This run uses the ASAP7 PDK with modified .lib files. The gates' delay, capacitance and power values were changed, so the results differ from those of the original ASAP7. The other PDK files (.lef, .gds, wire RC) are unchanged.

$ cat src/rtl/hd44780_sequencer.sv
// Command/data scheduler in front of hd44780_controller: FIFO-buffers host writes,
// issues them over the STB/busy handshake and tracks the cursor with auto line wrap.
module hd44780_sequencer #(
  parameter int DEPTH_LOG2  = 4,
  parameter int COLS        = 16,
  parameter int ACK_TIMEOUT = 15,
  parameter bit AUTO_WRAP   = 1'b1
) (
  input  logic                CLK_I,
  input  logic                RST_I,
  input  logic                STB_I,
  input  logic                i_rs,
  input  logic [7:0]          i_data,
  output logic                o_full,
  output logic                o_empty,
  output logic [DEPTH_LOG2:0] o_count,
  output logic                o_overflow,
  output logic                o_err,
  output logic                o_cont_stb,
  output logic                o_cont_rs,
  output logic [7:0]          o_cont_data,
  input  logic                i_cont_busy,
  output logic [3:0]          o_col,
  output logic                o_row
);

  localparam int unsigned DEPTH = 1 << DEPTH_LOG2;
  localparam int TW = (ACK_TIMEOUT < 1) ? 1 : $clog2(ACK_TIMEOUT + 1);
  localparam logic [3:0]    COL_MAX = 4'(COLS - 1);
  localparam logic [TW-1:0] TO_LAST = TW'(ACK_TIMEOUT - 1);

  localparam logic [2:0] S_IDLE      = 3'd0;
  localparam logic [2:0] S_ISSUE     = 3'd1;
  localparam logic [2:0] S_WAIT_ACK  = 3'd2;
  localparam logic [2:0] S_WAIT_DONE = 3'd3;
  localparam logic [2:0] S_WRAP      = 3'd4;

  typedef struct packed {
    logic       rs;
    logic [7:0] data;
  } entry_t;

  entry_t                r_mem [DEPTH];
  logic [DEPTH_LOG2-1:0] r_wptr, r_rptr;
  logic [DEPTH_LOG2:0]   r_count;
  logic [2:0]            r_state;
  logic [TW-1:0]         r_to_cnt;
  logic                  r_ovf, r_err, r_is_wrap;
  logic                  r_cont_rs;
  logic [7:0]            r_cont_data;
  logic [3:0]            r_col;
  logic                  r_row;

  logic       w_push, w_pop, w_to_hit, w_done, w_wrap_req;
  logic [2:0] w_state_nxt;
  logic [3:0] w_col_nxt, w_data_col;
  logic       w_row_nxt;
  entry_t     w_head;

  // Count MSB is set only at exactly DEPTH entries.
  assign o_full      = r_count[DEPTH_LOG2];
  assign o_empty     = (r_count == '0);
  assign o_count     = r_count;
  assign o_overflow  = r_ovf;
  assign o_err       = r_err;
  assign o_cont_stb  = (r_state == S_ISSUE) || (r_state == S_WRAP);
  assign o_cont_rs   = r_cont_rs;
  assign o_cont_data = r_cont_data;
  assign o_col       = r_col;
  assign o_row       = r_row;

  assign w_push   = STB_I && !o_full;
  assign w_pop    = (r_state == S_ISSUE);
  assign w_head   = r_mem[r_rptr];
  assign w_to_hit = (r_state == S_WAIT_ACK) && !i_cont_busy && (r_to_cnt == TO_LAST);
  assign w_done   = (r_state == S_WAIT_DONE) && !i_cont_busy;

  always_ff @(posedge CLK_I) begin
    if (w_push) r_mem[r_wptr] <= entry_t'({i_rs, i_data});
  end

  assign w_data_col = (r_cont_data[3:0] > COL_MAX) ? COL_MAX : r_cont_data[3:0];

  // Cursor effect of the entry just completed; a wrap command never moves it again.
  always_comb begin
    w_col_nxt  = r_col;
    w_row_nxt  = r_row;
    w_wrap_req = 1'b0;
    if (r_cont_rs) begin
      if (r_col == COL_MAX) begin
        w_col_nxt  = 4'd0;
        w_row_nxt  = ~r_row;
        w_wrap_req = AUTO_WRAP && !r_is_wrap;
      end else begin
        w_col_nxt = r_col + 4'd1;
      end
    end else if (r_cont_data == 8'h01 || r_cont_data == 8'h02) begin
      w_col_nxt = 4'd0;
      w_row_nxt = 1'b0;
    end else if (r_cont_data[7]) begin
      w_col_nxt = w_data_col;
      w_row_nxt = r_cont_data[6];
    end
  end

  always_comb begin
    w_state_nxt = r_state;
    case (r_state)
      S_IDLE:      if (!o_empty && !i_cont_busy) w_state_nxt = S_ISSUE;
      S_ISSUE:     w_state_nxt = S_WAIT_ACK;
      S_WAIT_ACK:  if (i_cont_busy) w_state_nxt = S_WAIT_DONE;
                   else if (w_to_hit) w_state_nxt = S_IDLE;
      S_WAIT_DONE: if (!i_cont_busy) w_state_nxt = w_wrap_req ? S_WRAP : S_IDLE;
      S_WRAP:      w_state_nxt = S_WAIT_ACK;
      default:     w_state_nxt = S_IDLE;
    endcase
  end

  always_ff @(posedge CLK_I or negedge RST_I) begin
    if (!RST_I) begin
      r_state     <= S_IDLE;
      r_wptr      <= '0;
      r_rptr      <= '0;
      r_count     <= '0;
      r_to_cnt    <= '0;
      r_ovf       <= 1'b0;
      r_err       <= 1'b0;
      r_is_wrap   <= 1'b0;
      r_cont_rs   <= 1'b0;
      r_cont_data <= 8'h00;
      r_col       <= 4'd0;
      r_row       <= 1'b0;
    end else begin
      r_state <= w_state_nxt;
      if (w_push) r_wptr <= r_wptr + DEPTH_LOG2'(1);
      if (w_pop)  r_rptr <= r_rptr + DEPTH_LOG2'(1);
      if (w_push && !w_pop)      r_count <= r_count + (DEPTH_LOG2+1)'(1);
      else if (!w_push && w_pop) r_count <= r_count - (DEPTH_LOG2+1)'(1);
      if (STB_I && o_full) r_ovf <= 1'b1;
      if (w_to_hit)        r_err <= 1'b1;

      if (w_state_nxt == S_WAIT_ACK && r_state != S_WAIT_ACK) r_to_cnt <= '0;
      else if (r_state == S_WAIT_ACK && !i_cont_busy)         r_to_cnt <= r_to_cnt + TW'(1);

      if (r_state == S_IDLE && w_state_nxt == S_ISSUE) begin
        r_cont_rs   <= w_head.rs;
        r_cont_data <= w_head.data;
        r_is_wrap   <= 1'b0;
      end

      if (w_done) begin
        if (!r_is_wrap) begin
          r_col <= w_col_nxt;
          r_row <= w_row_nxt;
        end
        if (w_wrap_req) begin
          r_cont_rs   <= 1'b0;
          r_cont_data <= {1'b1, w_row_nxt, 6'b0};
          r_is_wrap   <= 1'b1;
        end
      end
    end
  end

endmodule

$ cat config.mk
export PLATFORM = asap7
export DESIGN_NAME = hd44780_sequencer
export DESIGN_NICKNAME = d
export VERILOG_FILES = /design/src/rtl/hd44780_sequencer.sv
export SDC_FILE = /design/constraint.sdc
export NUM_CORES = 1
export LEC_CHECK = 0
export ABC_AREA = 1
export BUFFER_PORTS_ARGS = -buffer_cell BUFx4_ASAP7_75t_R
export CORE_MARGIN = 2
export CORE_UTILIZATION = 40
export CORNER = TC
export DETAILED_ROUTE_END_ITERATION = 10
export GPL_TIMING_DRIVEN = 0
export PLACE_DENSITY = 0.63
export SYNTH_ARGS = -nofsm -noshare
export SYNTH_HDL_FRONTEND = slang
export SYNTH_SLANG_ARGS = --single-unit
export TC_NLDM_LIB_FILES = /design/modified/asap7sc7p5t_AO_RVT_TT_nldm_211120.lib /design/modified/asap7sc7p5t_INVBUF_RVT_TT_nldm_220122.lib /design/modified/asap7sc7p5t_OA_RVT_TT_nldm_211120.lib /design/modified/asap7sc7p5t_SIMPLE_RVT_TT_nldm_211120.lib /design/modified/asap7sc7p5t_SEQ_RVT_TT_nldm_220123.lib
$ cat constraint.sdc
# times in ps, capacitances in fF
create_clock -name CLK_I -period 260 [get_ports CLK_I]
set_input_delay 52 -clock CLK_I [delete_from_list [all_inputs] [get_ports CLK_I]]
set_output_delay 52 -clock CLK_I [all_outputs]
set_load 1 [all_outputs]
$ cat asap7_excerpts/config.mk
# Excerpt of asap7/config.mk
# A value set with ?= is a default, which the design's own settings replace.
export DONT_USE_CELLS          = *x1p*_ASAP7* *xp*_ASAP7*
export DONT_USE_CELLS          += SDF* ICG*
export IO_PLACER_H             ?= M4
export IO_PLACER_V             ?= M5
export MIN_ROUTING_LAYER       ?= M2
export MIN_CLK_ROUTING_LAYER   ?= M4
export MAX_ROUTING_LAYER       ?= M7
$ cat asap7_excerpts/tech.lef
# Excerpt of asap7/lef/asap7_tech_1x_201209.lef
LAYER M1
  TYPE ROUTING ;
  DIRECTION VERTICAL ;
  PITCH 0.036 ;
  WIDTH 0.018 ;
END M1
LAYER M2
  TYPE ROUTING ;
  DIRECTION HORIZONTAL ;
  WIDTH 0.018 ;
  PITCH 0.045 0.036 ;
END M2
LAYER M3
  TYPE ROUTING ;
  DIRECTION VERTICAL ;
  PITCH 0.036 ;
  WIDTH 0.018 ;
END M3
LAYER M4
  TYPE ROUTING ;
  DIRECTION HORIZONTAL ;
  PITCH 0.048 ;
  WIDTH 0.024 ;
END M4
LAYER M5
  TYPE ROUTING ;
  DIRECTION VERTICAL ;
  PITCH 0.048 ;
  WIDTH 0.024 ;
END M5
LAYER M6
  TYPE ROUTING ;
  DIRECTION HORIZONTAL ;
  PITCH 0.064 ;
  WIDTH 0.032 ;
END M6
LAYER M7
  TYPE ROUTING ;
  DIRECTION VERTICAL ;
  PITCH 0.064 ;
  WIDTH 0.032 ;
  TYPE ROUTING ;
  DIRECTION VERTICAL ;
END M7
# Excerpt of asap7/lef/asap7sc7p5t_28_R_1x_220121a.lef
SITE asap7sc7p5t
  CLASS CORE ;
  SIZE 0.054 BY 0.270 ;
END asap7sc7p5t
$ cat asap7_excerpts/setRC.tcl
# Excerpt of asap7/setRC.tcl
# kohm/um and fF/um, for estimates until the routed wires are extracted.
set_layer_rc -layer M2 -resistance 4.62311E-02 -capacitance 1.84542E-01
set_layer_rc -layer M3 -resistance 3.63251E-02 -capacitance 1.53955E-01
set_layer_rc -layer M4 -resistance 2.03083E-02 -capacitance 1.89434E-01
set_layer_rc -layer M5 -resistance 1.93005E-02 -capacitance 1.71593E-01
set_layer_rc -layer M6 -resistance 1.18619E-02 -capacitance 1.76146E-01
set_layer_rc -layer M7 -resistance 1.25311E-02 -capacitance 1.47030E-01
set_wire_rc -signal -resistance 3.23151E-02 -capacitance 1.73323E-01
set_wire_rc -clock -resistance 5.13971E-02 -capacitance 1.44549E-01
$ cat asap7_excerpts/modified/cells.lib
/* modified .lib (not the original values) */
/* Excerpt of the modified library that the flow read. Cells: for some kinds of gate, the type with
   the most total area after synthesis (run 1). It also covers part of the worst setup path after
   layout (run 1). Delay tables are given for some arcs of that path, cut to the rows and columns
   near its slews and loads. Further tables are examples, with their first few index points only.
   Units and nominal conditions, the same in each file, are given once. Everything else is left out.
   */
/* /design/modified/asap7sc7p5t_AO_RVT_TT_nldm_211120.lib (modified) */
library (asap7sc7p5t_AO_RVT_TT_nldm_211120) {
  delay_model : table_lookup;
  capacitive_load_unit (1,ff);
  leakage_power_unit : "1pW";
  time_unit : "1ps";
  voltage_unit : "1V";
  nom_voltage : 0.7;
  lu_table_template (delay_template_7x7_x1) {
    variable_1 : input_net_transition;
    variable_2 : total_output_net_capacitance;
  }
  cell (AO21x1_ASAP7_75t_R) {
    area : 0.08748;
    leakage_power () {
      value : 154.093;
    }
    pin (Y) {
      direction : output;
      function : "(A1 * A2) + (B)";
      max_capacitance : 46.08;
      timing () {
        related_pin : "A1";
        timing_sense : positive_unate;
        timing_type : combinational;
        cell_rise (delay_template_7x7_x1) {
          index_1 ("5, 10, 20");
          index_2 ("0.72, 1.44");
          values ( \
            "14.1359, 16.9105", \
            "15.0752, 17.8484", \
            "16.8006, 19.5767" \
          );
        }
      }
    }
    pin (A1) {
      direction : input;
      capacitance : 0.378097;
    }
    pin (A2) {
      direction : input;
      capacitance : 0.387614;
    }
    pin (B) {
      direction : input;
      capacitance : 0.388101;
    }
  }
}
/* /design/modified/asap7sc7p5t_INVBUF_RVT_TT_nldm_220122.lib (modified) */
library (asap7sc7p5t_INVBUF_RVT_TT_nldm_211120) {
  lu_table_template (delay_template_7x7_x1) {
    variable_1 : input_net_transition;
    variable_2 : total_output_net_capacitance;
  }
  cell (BUFx2_ASAP7_75t_R) {
    area : 0.0729;
    leakage_power () {
      value : 186.904;
    }
    pin (Y) {
      direction : output;
      function : "A";
      max_capacitance : 92.16;
      timing () {
        related_pin : "A";
        timing_sense : positive_unate;
        timing_type : combinational;
        cell_fall (delay_template_7x7_x1) {
          index_1 ("5, 10, 20");
          index_2 ("2.88, 5.76, 11.52");
          values ( \
            "20.657, 25.7093, 35.0004", \
            "22.2957, 27.3486, 36.6401", \
            "25.7463, 30.7349, 40.1244" \
          );
        }
      }
    }
    pin (A) {
      direction : input;
      capacitance : 0.406052;
    }
  }
  cell (BUFx4_ASAP7_75t_R) {
    area : 0.10206;
    pin (Y) {
      direction : output;
      function : "A";
      max_capacitance : 184.32;
      timing () {
        related_pin : "A";
        timing_sense : positive_unate;
        timing_type : combinational;
        cell_rise (delay_template_7x7_x1) {
          index_1 ("20, 40");
          index_2 ("2.88, 5.76");
          values ( \
            "27.818, 31.474", \
            "34.1862, 37.8426" \
          );
        }
      }
    }
    pin (A) {
      direction : input;
      capacitance : 0.409451;
    }
  }
  cell (INVx1_ASAP7_75t_R) {
    area : 0.04374;
    leakage_power () {
      value : 87.9931;
    }
    pin (Y) {
      direction : output;
      function : "!A";
      max_capacitance : 46.08;
      timing () {
        related_pin : "A";
        timing_sense : negative_unate;
        timing_type : combinational;
        cell_rise (delay_template_7x7_x1) {
          index_1 ("20, 40");
          index_2 ("1.44, 2.88, 5.76, 11.52");
          values ( \
            "8.85579, 12.2755, 18.8254, 31.9242", \
            "12.0052, 16.3769, 23.1779, 36.2575" \
          );
        }
      }
    }
    pin (A) {
      direction : input;
      capacitance : 0.43395;
    }
  }
}
/* /design/modified/asap7sc7p5t_OA_RVT_TT_nldm_211120.lib (modified) */
library (asap7sc7p5t_OA_RVT_TT_nldm_211120) {
  lu_table_template (delay_template_7x7_x1) {
    variable_1 : input_net_transition;
    variable_2 : total_output_net_capacitance;
  }
  power_lut_template (power_template_7x7_x1) {
    variable_1 : input_transition_time;
    variable_2 : total_output_net_capacitance;
  }
  cell (OA21x2_ASAP7_75t_R) {
    area : 0.10206;
    leakage_power () {
      value : 455.224;
    }
    pin (Y) {
      direction : output;
      function : "(A1 * B) + (A2 * B)";
      max_capacitance : 92.16;
      timing () {
        related_pin : "A1";
        timing_sense : positive_unate;
        timing_type : combinational;
        cell_rise (delay_template_7x7_x1) {
          index_1 ("5, 10, 20");
          index_2 ("1.44, 2.88, 5.76");
          values ( \
            "20.1935, 23.7242, 29.8523", \
            "21.6495, 25.1778, 31.2983", \
            "24.8187, 28.2934, 34.4246" \
          );
        }
      }
      internal_power () {
        related_pin : "B";
        when : "(!A1 * A2)";
        rise_power (power_template_7x7_x1) {
          index_1 ("5, 10, 20");
          index_2 ("1.44, 2.88, 5.76");
          values ( \
            "0.178497, 0.187123, 0.195875", \
            "0.174692, 0.183058, 0.192033", \
            "0.170392, 0.174264, 0.184012" \
          );
        }
      }
    }
    pin (A1) {
      direction : input;
      capacitance : 0.354998;
    }
    pin (A2) {
      direction : input;
      capacitance : 0.37433;
    }
    pin (B) {
      direction : input;
      capacitance : 0.366499;
    }
  }
}
/* /design/modified/asap7sc7p5t_SIMPLE_RVT_TT_nldm_211120.lib (modified) */
library (asap7sc7p5t_SIMPLE_RVT_TT_nldm_211120) {
  lu_table_template (delay_template_7x7_x1) {
    variable_1 : input_net_transition;
    variable_2 : total_output_net_capacitance;
  }
  power_lut_template (power_template_7x7_x1) {
    variable_1 : input_transition_time;
    variable_2 : total_output_net_capacitance;
  }
  cell (AND3x1_ASAP7_75t_R) {
    area : 0.08748;
    leakage_power () {
      value : 231.748;
    }
    pin (Y) {
      direction : output;
      function : "(A * B * C)";
      max_capacitance : 46.08;
      timing () {
        related_pin : "A";
        timing_sense : positive_unate;
        timing_type : combinational;
        cell_rise (delay_template_7x7_x1) {
          index_1 ("5, 10, 20");
          index_2 ("0.72, 1.44, 2.88");
          values ( \
            "12.0468, 14.1271, 17.6848", \
            "12.7595, 14.8658, 18.3827", \
            "14.3358, 16.3816, 19.9331" \
          );
        }
      }
    }
    pin (A) {
      direction : input;
      capacitance : 0.507189;
    }
    pin (B) {
      direction : input;
      capacitance : 0.475593;
    }
    pin (C) {
      direction : input;
      capacitance : 0.474969;
    }
  }
  cell (FAx1_ASAP7_75t_R) {
    area : 0.20412;
    leakage_power () {
      value : 553.813;
    }
    pin (CON) {
      direction : output;
      function : "(!A * !B) + (!A * !CI) + (!B * !CI)";
      max_capacitance : 46.08;
      timing () {
        related_pin : "A";
        timing_sense : negative_unate;
        timing_type : combinational;
        cell_rise (delay_template_7x7_x1) {
          index_1 ("5, 10, 20");
          index_2 ("0.72, 1.44");
          values ( \
            "15.7377, 20.3543", \
            "17.0486, 21.7093", \
            "19.3943, 24.0491" \
          );
        }
      }
    }
    pin (SN) {
      direction : output;
      function : "(A * B * !CI) + (A * !B * CI) + (!A * B * CI) + (!A * !B * !CI)";
      max_capacitance : 46.08;
    }
    pin (A) {
      direction : input;
      capacitance : 1.29714;
    }
    pin (B) {
      direction : input;
      capacitance : 1.41766;
    }
    pin (CI) {
      direction : input;
      capacitance : 1.06107;
    }
  }
  cell (NAND2x1_ASAP7_75t_R) {
    area : 0.08748;
    leakage_power () {
      value : 151.451;
    }
    pin (Y) {
      direction : output;
      function : "(!A) + (!B)";
      max_capacitance : 46.08;
      timing () {
        related_pin : "A";
        timing_sense : negative_unate;
        timing_type : combinational;
        cell_rise (delay_template_7x7_x1) {
          index_1 ("5, 10, 20");
          index_2 ("0.72, 1.44, 2.88");
          values ( \
            "5.18855, 6.67065, 9.5614", \
            "6.04625, 7.577, 10.4581", \
            "7.87535, 9.37725, 12.2941" \
          );
        }
      }
      internal_power () {
        related_pin : "B";
        rise_power (power_template_7x7_x1) {
          index_1 ("5, 10");
          index_2 ("0.72, 1.44, 2.88");
          values ( \
            "0.302476, 0.314508, 0.324254", \
            "0.290577, 0.300004, 0.310908" \
          );
        }
      }
    }
    pin (A) {
      direction : input;
      capacitance : 0.673324;
    }
    pin (B) {
      direction : input;
      capacitance : 0.673425;
    }
  }
  cell (NOR2x1_ASAP7_75t_R) {
    area : 0.08748;
    leakage_power () {
      value : 173.153;
    }
    pin (Y) {
      direction : output;
      function : "(!A * !B)";
      max_capacitance : 46.08;
      timing () {
        related_pin : "A";
        timing_sense : negative_unate;
        timing_type : combinational;
        cell_rise (delay_template_7x7_x1) {
          index_1 ("5, 10");
          index_2 ("0.72, 1.44, 2.88");
          values ( \
            "7.21701, 9.39869, 13.6966", \
            "8.38622, 10.5851, 14.9054" \
          );
        }
      }
    }
    pin (A) {
      direction : input;
      capacitance : 0.791074;
    }
    pin (B) {
      direction : input;
      capacitance : 0.803572;
    }
  }
  cell (OR3x1_ASAP7_75t_R) {
    area : 0.08748;
    leakage_power () {
      value : 244.991;
    }
    pin (Y) {
      direction : output;
      function : "(A) + (B) + (C)";
      max_capacitance : 46.08;
      timing () {
        related_pin : "A";
        timing_sense : positive_unate;
        timing_type : combinational;
        cell_rise (delay_template_7x7_x1) {
          index_1 ("5, 10");
          index_2 ("0.72, 1.44");
          values ( \
            "9.84548, 12.1101", \
            "11.0855, 13.3458" \
          );
        }
      }
    }
    pin (A) {
      direction : input;
      capacitance : 0.496868;
    }
    pin (B) {
      direction : input;
      capacitance : 0.464572;
    }
    pin (C) {
      direction : input;
      capacitance : 0.464812;
    }
  }
  cell (TIEHIx1_ASAP7_75t_R) {
    area : 0.04374;
    leakage_power () {
      value : 1.73613;
    }
    pin (H) {
      direction : output;
      function : "1";
    }
  }
  cell (XOR2x2_ASAP7_75t_R) {
    area : 0.16038;
    leakage_power () {
      value : 315.869;
    }
    pin (Y) {
      direction : output;
      function : "(A * !B) + (!A * B)";
      max_capacitance : 92.16;
      timing () {
        related_pin : "A";
        timing_sense : positive_unate;
        timing_type : combinational;
        when : "!B";
        cell_rise (delay_template_7x7_x1) {
          index_1 ("5, 10");
          index_2 ("1.44, 2.88");
          values ( \
            "12.9905, 15.1936", \
            "13.6708, 15.8724" \
          );
        }
      }
    }
    pin (A) {
      direction : input;
      capacitance : 0.663003;
    }
    pin (B) {
      direction : input;
      capacitance : 0.699862;
    }
  }
}
/* /design/modified/asap7sc7p5t_SEQ_RVT_TT_nldm_220123.lib (modified) */
library (asap7sc7p5t_SEQ_RVT_TT_nldm_220123) {
  lu_table_template (delay_template_7x7) {
    variable_1 : input_net_transition;
    variable_2 : total_output_net_capacitance;
  }
  power_lut_template (passive_power_template_7x1) {
    variable_1 : input_transition_time;
  }
  cell (DFFASRHQNx1_ASAP7_75t_R) {
    area : 0.37908;
    pin (QN) {
      direction : output;
      function : "IQN";
      max_capacitance : 46.08;
      timing () {
        related_pin : "CLK";
        timing_sense : non_unate;
        timing_type : rising_edge;
        cell_fall (delay_template_7x7) {
          index_1 ("10, 20");
          index_2 ("0.72, 1.44, 2.88");
          values ( \
            "43.7625, 48.4849, 55.8458", \
            "46.482, 51.2057, 58.568" \
          );
        }
      }
    }
    pin (CLK) {
      direction : input;
      capacitance : 0.416609;
    }
    pin (D) {
      direction : input;
      capacitance : 0.505511;
    }
    pin (RESETN) {
      direction : input;
      capacitance : 0.665811;
    }
    pin (SETN) {
      direction : input;
      capacitance : 0.971505;
    }
    ff (IQN,IQNN) {
      clear : "!SETN";
      clocked_on : "CLK";
      next_state : "!D";
      preset : "!RESETN";
    }
  }
  cell (DFFHQNx1_ASAP7_75t_R) {
    area : 0.2916;
    leakage_power () {
      value : 565.153;
    }
    pin (QN) {
      direction : output;
      function : "IQN";
      max_capacitance : 46.08;
    }
    pin (CLK) {
      direction : input;
      capacitance : 0.427262;
      internal_power () {
        when : "(!D * !QN)";
        fall_power (passive_power_template_7x1) {
          index_1 ("5, 10");
          values ( \
            "0.688604, 0.684486" \
          );
        }
      }
    }
    pin (D) {
      direction : input;
      capacitance : 0.50294;
    }
    ff (IQN,IQNN) {
      clocked_on : "CLK";
      next_state : "!D";
    }
  }
}
(results with the modified .lib)
* Cells and area after synthesis (run 1), for the excerpt's cell types *
cells by type
  library cell                   number  area (um2)
  DFFHQNx1                       144     41.990
  NAND2x1                        383     33.505
  DFFASRHQNx1                    37      14.026
  OA21x2                         131     13.370
  BUFx2                          98      7.144
  INVx1                          114     4.986
  XOR2x2                         12      1.925
  AO21x1                         18      1.575
  AND3x1                         16      1.400
  NOR2x1                         13      1.137
  OR3x1                          7       0.612
  FAx1                           2       0.408
  TIEHIx1                        1       0.044
  types not in the excerpt (15)  277     35.765
  all cells                      1,253   157.887

* Cell delays on the worst setup path of the routed design (run 1) *
Loads are pin plus wire capacitance. Wire resistance can move a delay away from a plain table lookup.

start of the path
  path type = reg2out
  clock arrival at the launching flip-flop = 76.4 ps

arcs
  library cell  timing arc  edge in and out  wire delay to the input (ps)  input transition (ps)  load (fF)  cell delay (ps)
  DFFASRHQNx1   CLK->QN     rise->fall       0.0                           16.3                   0.50       44.0
  BUFx2         A->Y        fall->fall       0.0                           15.2                   4.90       27.4
  INVx1         A->Y        fall->rise       0.2                           21.1                   5.64       18.6
  BUFx4         A->Y        rise->rise       0.4                           31.8                   1.18       29.4

end of the path
  arrival time = 196.6 ps
  data required time = 208.0 ps
  setup slack = 11.4 ps

(results with the modified .lib)
==> impl_metrics.csv, run 1 <==
group,metric,value,unit
pwr,power.total,5730,uW
clock_tree,ctsLongestPathBuffers,2,
global_route,gr-max-usage-layer,"M2",
route,drt-total-wl,3300,um
pwr,pwr-share-comb,54.1,%
pwr,pwr_density_cell,33100,mW/mm^2
logic_synthesis,synth_cell_types,28,
pwr,switchingPower,1690,uW
global_route,grt_pass1_wl,5020,um
pwr,intPower,4040,uW
finish,final_area,173,sq um
sta,hold_viol,0,
logic_synthesis,ys_ff_latch,181,
worst_setup_path,worstReg2RegStart,"r_state[1]",
clock_tree,cts_max_level,4,
clock_tree,clock-root-buffer,"BUFx4",
route,ant_nets,0,
sta,worstMarginPinSlew,94.2,ps
die,coreArea,384,sq um
sta,period_minus_slack,249,ps
route,vias,9830,
pwr,seqPwrFrac,34.0,%
die,num_rows,72,
worst_setup_path,end_kind,"output port",
global_route,overflow,0,
logic_synthesis,netlist_instances,1253,
global_route,grt_util_m2,17.7,%
clock_tree,cts_tree,"done",
finish,area_growth,9.73,%
route,wl_per_cell,2.18,um
worst_setup_path,start_kind,"flop",
worst_setup_path,cp_max_fo,7,
clock_tree,clk_latency,77,ps
pwr,clkPwrFrac,11.9,%
placed_design,post-dp-hpwl,2440,um
worst_setup_path,path_class,"flop to output port",
die,die_w,23.9,um
logic_synthesis,ys_top_cells_by_area,"DFFHQNx1, NAND2x1, NAND3x1",
sta,slew_headroom,70.6,%
global_route,grt_max_degree,38,
placed_design,placed_area,167,sq um
global_route,grt_util_m4,2.06,%
finish,nNetsFinal,1369,
finish,nFillCells,1910,
logic_synthesis,synth.top_cell.area_share,26.6,%
worst_setup_path,r2r_slack,32,ps
run_status,status,"complete, no violations",
job,maxCapViolations,0,
route,drc,0,
worst_setup_path,crit_required,208,ps
logic_synthesis,yosysTopAreaCell,"DFFHQNx1",
sta,rsz0062_at_grt,"false",
finish,drive_gt1_share,33.2,%
die,dieArea,570,sq um
global_route,grt_pass1_vias,8929,
logic_synthesis,avgSynthCellArea,0.126,sq um
sta,skew,5.21,ps
sta,post-route-period-util,95.6,%
pwr,vdd.ir_drop.worst,7.77,mV
worst_setup_path,r2r_cells,12,
sta,fmax,4020,MHz
logic_synthesis,ys_warn_count,1,
clock_tree,path_clk_slew,16,ps
sta,timing.hold.ws,5.40,ps
global_route,grt_util_m3,13.9,%
die,start_util,41.1,%
logic_synthesis,syn_area,158,sq um
route,dr.pass1.iters,3,
route,routed_via_density,6.51,
finish,antenna_cells,0,
global_route,grt_use_total,7.14,%
clock_tree,clock-sinks,181,
hold_path,hold_class,"input pin to async pin",
placed_design,io_buffers,36,
route,drt_iter0_drc,185,
worst_setup_path,rr_endpoint,"o_count[3]",
die,io_pins,37,
logic_synthesis,seq_area_frac_synth,35.5,%
sta,tns,0,ps
pwr,swShare,29.5,%
die,fp.dieH,23.9,um
clock_tree,cts_buffers,17,
worst_setup_path,arrival,197,ps
sta,setup_violations,0,
pwr,p_leak,0.282,uW
sta,drv_slew,0,
placed_design,routabilityCongestion,0.595,
## metal layers
metal	routed length [um]	share of wire (%)	vias to the layer above
M7	0	0	-
M6	0	0	0
M5	34	1.0	0
M4	249	7.6	31
M3	1560	47	370
M2	1450	44	5494
M1	-	-	3935
## cell type report
class / count / area [sq um] / area share [%]
Clock inverter: 11 / 1.28 / 0.741
Tie cell: 37 / 1.62 / 0.934
Multi-Input combinational cell: 751 / 78.1 / 45.1
Tap cell: 144 / 4.20 / 2.42
Buffer: 203 / 18.5 / 10.7
Sequential cell: 181 / 56.0 / 32.3
Clock buffer: 21 / 3.75 / 2.16
Inverter: 117 / 5.21 / 3.00
Timing Repair Buffer: 46 / 4.52 / 2.61
## worst max-delay path, cell delays in order (launching register included)
cell,delay [ps]
DFFASRHQNx1,44
BUFx2,27
INVx1,19
BUFx4,29
## through the flow
step	worst slack (ps)	std cells	util, %
after floorplan	62.5	1289	-
after global placement	44.8	1469	43.6
after detailed placement	41.6	1469	43.6
after CTS	4.56	1509	45.0
after global routing	2.34	1511	45.1
final	11.4	1511	45.1
## cell families after synthesis
logic type | count (synthesis) | share of synthesized area, %
xor gates and xnor gates | 14 | 1.42
AOI/OAI and AO/OA | 193 | 12.7
adders and majority gates | 2 | 0.259
and+or+nand+nor | 542 | 35.1
buffers and inverters | 320 | 15.0
DFF | 181 | 35.5
other | 1 | 0.0277
## placed cells by master, fill, tap and decap left out, drive strengths merged
master | synthesis | layout
NAND2 | 399 | 399
CKINVDC | 0 | 1
OR2 | 3 | 3
NOR2 | 13 | 13
OR5 | 1 | 1
AND3 | 19 | 19
DFFHQN | 144 | 144
AO21 | 18 | 18
FA | 2 | 2
DFFASRHQN | 37 | 37
TIEHI | 1 | 37
AND2 | 1 | 1
AOI21 | 3 | 3
OA21 | 131 | 131
INV | 117 | 127
OAI21 | 41 | 41
OR3 | 7 | 7
BUF | 203 | 270
XOR2 | 12 | 12
NAND3 | 95 | 95
XNOR2 | 2 | 2
AND4 | 4 | 4
## power by group through the flow
stage	clock network [uW]	registers (uW)	logic [uW]
4_1_cts	690	1950	3100
3_5_place_dp	0	1980	3080
6_report	680	1950	3100
2_1_floorplan	0	1960	2680
3_3_place_gp	0	1980	3070
5_1_grt	714	1970	3250
## registers in the layout, indices dropped and copies added (netlist names)
name and flops:
o_col 4, r_wptr 4, r_to_cnt 4, r_is_wrap 1
o_count 5, o_overflow 1, o_cont_data 8, r_rptr 4
o_row 1, o_cont_rs 1, o_err 1, r_state 3
r_mem 144
## worst max path at each step
stage | start | end | slack [ps] | cells past startpoint
2_1_floorplan | r_state[1] | o_count[2] | 63 | 9
3_3_place_gp | r_state[1] | o_count[2] | 45 | 9
3_5_place_dp | r_state[1] | o_count[2] | 42 | 9
4_1_cts | r_state[1] | o_cont_stb | 5 | 6
5_1_grt | r_state[2] | o_cont_stb | 2 | 6
6_report | o_cont_rs | o_cont_rs | 11 | 3
## timing repair
| item | CTS | global route |
|---|---|---|
| setup buffers | 5 | 2 |
| pin swaps | 1 | 0 |
| endpoints found under the hold margin | 40 | 0 |
| gates resized for setup | 4 | 0 |
| endpoints found under the setup margin | 1 | 1 |
| hold buffers | 3 | 0 |
## cells in the mapped netlist
cell type,number
BUFx2,98
BUFx3,67
INVx2,2
AND2x2,1
INVx3,1
TIEHIx1,1
OR2x2,3
BUFx4f,1
OR5x1,1
AND4x1,4
OA21x2,131
FAx1,2
INVx1,114
NOR2x1,13
BUFx6f,37
NAND2x2,16
AND3x2,3
AO21x1,18
XOR2x2,12
NAND2x1,383
XNOR2x2,2
NAND3x1,95
AOI21x1,3
DFFHQNx1,144
AND3x1,16
DFFASRHQNx1,37
OAI21x1,41
OR3x1,7
(Power assumes the default switching activity.)
==> run 2: changes to the inputs <==
GPL_TIMING_DRIVEN = default   (was 0)
clock period = 320 ps   (was 260 ps; I/O delays follow)
(results with the modified .lib)
==> run 2 against run 1 <==
Die area did not move. Cell area fell by 10%. Core utilization shrank 4.6 points. Count of clock-buffer cells in the layout fell by 4. Sequential power is 18% lower. Register-to-register slack improved by 71 ps. Critical path depth rose by 3. Largest cell class unchanged.
==> impl_metrics.csv, run 2 (synthesized netlist as in run 1, its figures left out) <==
group,metric,value,unit
clock_tree,clk_latency,77,ps
placed_design,routabilityCongestion,0.542,
worst_setup_path,cp_max_fo,6,
route,dr.pass1.iters,4,
sta,worst_slack,25.3,ps
route,wl_per_cell,1.97,um
placed_design,placedCellCount,1272,
die,die_w,23.9,um
clock_tree,cts_hold_buf,0,
sta,setup_violations,0,
pwr,pwr_density_cell,26300,mW/mm^2
die,io_pins,37,
sta,tns,0,ps
pwr,seqPwrFrac,38.8,%
placed_design,post-dp-hpwl,1680,um
global_route,grt_use_total,5.62,%
worst_setup_path,end_kind,"output port",
clock_tree,path_clk_slew,18,ps
sta,drv_slew,0,
placed_design,io_buffers,36,
pwr,vdd.ir_drop.worst,10.4,mV
route,drt_iter0_drc,83,
die,coreArea,384,sq um
worst_setup_path,path_class,"flop to output port",
global_route,grt_max_degree,106,
die,num_rows,72,
worst_setup_path,crit_required,256,ps
sta,slew_headroom,45.9,%
sta,period_minus_slack,295,ps
clock_tree,ctsLongestPathBuffers,2,
worst_setup_path,arrival,231,ps
sta,hold_viol,0,
worst_setup_path,path_cells,"INVx1, OR3x1, INVx1, AOI21x1, INVx1, BUFx4",
clock_tree,clock-root-buffer,"BUFx4",
pwr,switchingPower,1240,uW
route,wl_m4,150,um
route,route.top_layer_used,"M5",
hold_path,hold_class,"input pin to async pin",
route,wl_m2,1190,um
finish,final-instance-count-excl-fill,1303,
worst_setup_path,start_kind,"flop",
route,routed_via_density,6.64,
worst_setup_path,max_stage_delay,54,ps
pwr,p_leak,0.241,uW
clock_tree,clock-sinks,181,
finish,antenna_cells,0,
sta,worstMarginPinSlew,173,ps
finish,nNetsFinal,1162,
clock_tree,cts_setup_buffers,0,
route,ant_nets,0,
clock_tree,cts_max_level,4,
pwr,swShare,30.2,%
pwr,clkPwrFrac,13.5,%
sta,rsz0062_at_grt,"false",
route,drt-total-wl,2570,um
finish,area_growth,-1.43,%
pwr,intPower,2850,uW
route,vias,8656,
worst_setup_path,crit_path_frequent_cell,"INVx1",
clock_tree,cts_buffers,17,
sta,fmax,3390,MHz
placed_design,placed_area,150,sq um
global_route,grt_pass1_wl,4120,um
worst_setup_path,cpMaxStageDelayCell,"DFFASRHQNx1",
global_route,grt_pass1_vias,8000,
route,m3_length,1200,um
route,drc,0,
run_status,status,"complete, no violations",
job,maxCapViolations,0,
clock_tree,cts_resized,0,
die,fp.dieH,23.9,um
sta,post-route-period-util,92.1,%
finish,drive_gt1_share,21.1,%
finish,regMostFlops,"r_mem",
sta,skew,5.62,ps
die,start_util,41.1,%
pwr,pwr-share-comb,47.7,%
die,dieArea,570,sq um
clock_tree,cts_tree,"done",
placed_design,post-place-ws,97.4,ps
finish,final_cell_mix,"NAND2x1, DFFHQNx1, OA21x2, INVx1, NAND3x1",
finish,layout_commonest_cell,"NAND2x1",
global_route,overflow,0,
finish,final_area,156,sq um
pwr,power.total,4090,uW
finish,largest_reg_flops,144,
## run 2: path summary, 6_finish.rpt
kind | slack (ps) | from | cells past startpoint | end
worst min register to register | 48 | r_mem[14][5] | 2 | r_mem[14][5]
worst max register to register | 102 | r_rptr[0] | 8 | o_cont_data[1]
worst max-delay path | 25 | r_state[1] | 6 | o_cont_stb
max in group asynchronous | 285 | RST_I | 1 | o_cont_data[1]
worst min-delay path | 5 | RST_I | 1 | o_err
min in group CLK_I | 13 | i_cont_busy | 3 | r_to_cnt[1]
## run 2: per-stage QoR
| step | util, % | hold WS (ps) |
|---|---|---|
| floorplan | - | 46.3 |
| global placement | 38.9 | 47.5 |
| detailed placement | 38.9 | 47.3 |
| CTS | 40.5 | 4.38 |
| global route | 40.5 | 1.37 |
| finish | 40.5 | 4.62 |
## run 2: final cells by class
| type | instances | area (sq um) |
|---|---|---|
| tap | 144 | 4.20 |
| inverter | 117 | 5.18 |
| fill | 1871 | 229 |
| clock inverter | 14 | 2.74 |
| clock buffer | 17 | 3.37 |
| tie | 37 | 1.62 |
| sequential | 181 | 56.0 |
| timing repair buffer | 42 | 4.37 |
| multi-input combinational | 751 | 78.1 |
## run 2: critical path: cells and delay by family, from the launching register on
kind                   cells  cell delay [ps]
AO/OA/AOI/OAI              1               26
buffers and inverters      4               54
flip-flops                 1               54
AND/OR/NAND/NOR            1               20
## run 2: routing by layer
metal / vias to the layer above / global-route usage [%]
M7: - / 0
M6: 0 / 0
M5: 0 / 1.04
M4: 30 / 1.56
M3: 246 / 10.7
M2: 4860 / 14.1
M1: 3520 / -
## run 2: power by group through the flow
| stage | logic (uW) | clock network (uW) | registers, uW |
|---|---|---|---|
| final | 1950 | 554 | 1590 |
| after global routing | 2060 | 584 | 1610 |
| after CTS | 1970 | 563 | 1590 |
| after detailed placement | 1960 | 0 | 1620 |
| after global placement | 1950 | 0 | 1610 |
| after floorplan | 2170 | 0 | 1590 |
==> run 3: changes to the inputs <==
ABC_AREA = default   (was 1)
(results with the modified .lib)
==> run 3 against run 2 <==
First-iteration DRC count up 150%. Flip-flop and latch count stayed put. Critical path type unchanged. Core utilization down 0.53 points. Combinational power shrank 57%. Non-clock buffer count rose by 5. Area after synthesis fell by 9.9%. Register-to-register slack worse by 29 ps.
==> impl_metrics.csv, run 3 <==
group,metric,value,unit
sta,drv_slew,0,
placed_design,routabilityCongestion,0.571,
logic_synthesis,netlist_instances,1153,
sta,slew_headroom,63.0,%
global_route,grt_use_total,5.96,%
placed_design,post-dp-hpwl,1740,um
sta,worstMarginPinSlew,118,ps
clock_tree,clock-sinks,181,
pwr,vdd.ir_drop.worst,7.53,mV
worst_setup_path,r2r_cells,6,
finish,final_area,140,sq um
clock_tree,cts_tree,"done",
logic_synthesis,seq_area_frac_synth,39.4,%
die,start_util,40.7,%
logic_synthesis,ys_warn_count,1,
clock_tree,path_clk_slew,17,ps
worst_setup_path,crit_end,"o_cont_stb",
logic_synthesis,synth_cell_types,36,
sta,skew,5.37,ps
finish,nNetsFinal,1041,
global_route,grt_pass1_vias,7663,
route,wl_per_cell,2.19,um
die,num_rows,69,
worst_setup_path,start_kind,"flop",
die,io_pins,37,
sta,tns,0,ps
logic_synthesis,ys_ff_latch,181,
route,drt-total-wl,2580,um
finish,largest_reg_flops,144,
logic_synthesis,ys_top_cells_by_area,"DFFHQNx1, DFFASRHQNx1, NAND2x1",
worst_setup_path,r2r_slack,73,ps
global_route,grt_pass1_wl,4070,um
route,vias,8441,
logic_synthesis,synth_most_common_cell,"BUFx2",
worst_setup_path,rr_endpoint,"o_cont_data[5]",
logic_synthesis,netlist_top_cells_count,"BUFx2, DFFHQNx1, NAND2x1",
finish,final_cell_mix,"NAND2x1, DFFHQNx1, INVx1, AO21x1, OA21x2",
sta,hold_viol,0,
hold_path,hold_class,"input pin to async pin",
clock_tree,cts_setup_buffers,0,
logic_synthesis,yosysTopAreaCell,"DFFHQNx1",
worst_setup_path,worstSetupStartpoint,"r_state[2]",
route,drc,0,
finish,area_growth,-1.66,%
die,dieArea,523,sq um
run_status,status,"complete, no violations",
sta,setup_violations,0,
logic_synthesis,synthFlopType,"DFFHQNx1",
placed_design,io_buffers,36,
global_route,grt_max_degree,43,
sta,post-route-period-util,82.2,%
route,dr.pass1.iters,4,
worst_setup_path,worstReg2RegStart,"r_rptr[0]",
die,coreArea,350,sq um
clock_tree,ctsLongestPathBuffers,2,
clock_tree,clock-root-buffer,"BUFx4",
worst_setup_path,path_class,"flop to output port",
job,maxCapViolations,0,
route,drt_iter0_drc,206,
finish,regMostFlops,"r_mem",
sta,period_minus_slack,263,ps
finish,nFillCells,1664,
worst_setup_path,crit_required,256,ps
worst_setup_path,end_kind,"output port",
finish,antenna_cells,0,
global_route,overflow,0,
clock_tree,cts_max_level,4,
finish,drive_gt1_share,25.8,%
logic_synthesis,async_flop_share,20.4,%
route,routed_via_density,7.17,
logic_synthesis,syn_area,142,sq um
placed_design,placed_area,132,sq um
logic_synthesis,synth.top_cell.area_share,29.5,%
route,ant_nets,0,
clock_tree,cts_buffers,17,
worst_setup_path,cp_max_fo,10,
sta,fmax,3800,MHz
die,fp.dieH,22.9,um
die,die_w,22.9,um
pwr,p_leak,0.256,uW
logic_synthesis,avgSynthCellArea,0.123,sq um
clock_tree,clk_latency,77,ps
sta,rsz0062_at_grt,"false",
pwr,pwr_density_cell,17500,mW/mm^2
worst_setup_path,arrival,199,ps
[run 3: cell types whose count changed after synthesis, moves of 46 or more]
cell     delta
NOR2x1     +56
OA21x2     -54
NAND2x1   -239
OR3x1      +46
BUFx2      +54
NAND3x1    -95
AO21x1     +76
OA211x2    +76
[run 3: timing repair]
action                    CTS  global route
resized for setup           0             0
hold endpoints to repair    0             3
hold buffers                0             1
[run 3: power breakdown]
group	switching, uW	internal [uW]
clock	258	351
combinational	325	511
sequential	78.5	927
[run 3: worst max-delay path, cell delays in order (launching register included)]
cell and delay [ps]:
DFFASRHQNx1 68, XOR2x2 22, NAND2x1 7, INVx1 5
BUFx4 23
[run 3: per-stage QoR]
| step | util [%] | setup slack (ps) | hold WS [ps] | cells | total power (uW) |
|---|---|---|---|---|---|
| 2_1_floorplan | - | 70.8 | 40.9 | 1189 | 1770 |
| 3_3_place_gp | 37.8 | 82.0 | 42.7 | 1144 | 1870 |
| 3_5_place_dp | 37.8 | 80.5 | 42.6 | 1144 | 1870 |
| 4_1_cts | 40.0 | 53.4 | 4.29 | 1176 | 2460 |
| 5_1_grt | 40.0 | 47.1 | 11.7 | 1177 | 2530 |
| 6_report | 40.0 | 56.9 | 14.7 | 1177 | 2450 |
[run 3: final cells by class]
type                            instances  area, sq um  share of cell area (%)
Clock buffer                           19         3.83                    2.74
Clock inverter                         13         3.73                    2.67
Inverter                              114         5.03                    3.59
Multi-Input combinational cell        628         60.8                    43.5
Sequential cell                       181         56.0                    40.0
Tap cell                              138         4.02                    2.88
Tie cell                               37         1.62                    1.16
Timing Repair Buffer                   47         4.86                    3.47
[run 3: cells by family (layout without fill, tap and decap cells)]
family,after synthesis,in the layout,synth area share [%]
buf+inv,343,193,17.9
fa+ha+maj,3,3,0.379
compound gates,267,267,19.3
xor+xnor,12,12,1.35
flops,181,181,39.4
other cells,1,37,0.0307
simple gates,346,346,21.7
[run 3: worst min path at each step]
stage | startpoint | endpoint | cells past startpoint
final | RST_I | o_overflow | 2
after global routing | RST_I | o_overflow | 2
after CTS | RST_I | o_overflow | 1
after detailed placement | o_err | o_err | 1
after global placement | o_err | o_err | 1
after floorplan | o_err | o_err | 1
[run 3: layer usage]
| layer | GRT usage (%) | part of all wire (%) | wire, um |
|---|---|---|---|
| M2 | 14.6 | 45 | 1150 |
| M3 | 11.6 | 47 | 1220 |
| M4 | 1.63 | 6.7 | 173 |
| M5 | 1.03 | 1.1 | 28 |
| M6 | 0 | 0.039 | 1 |
| M7 | 0 | 0 | 0 |
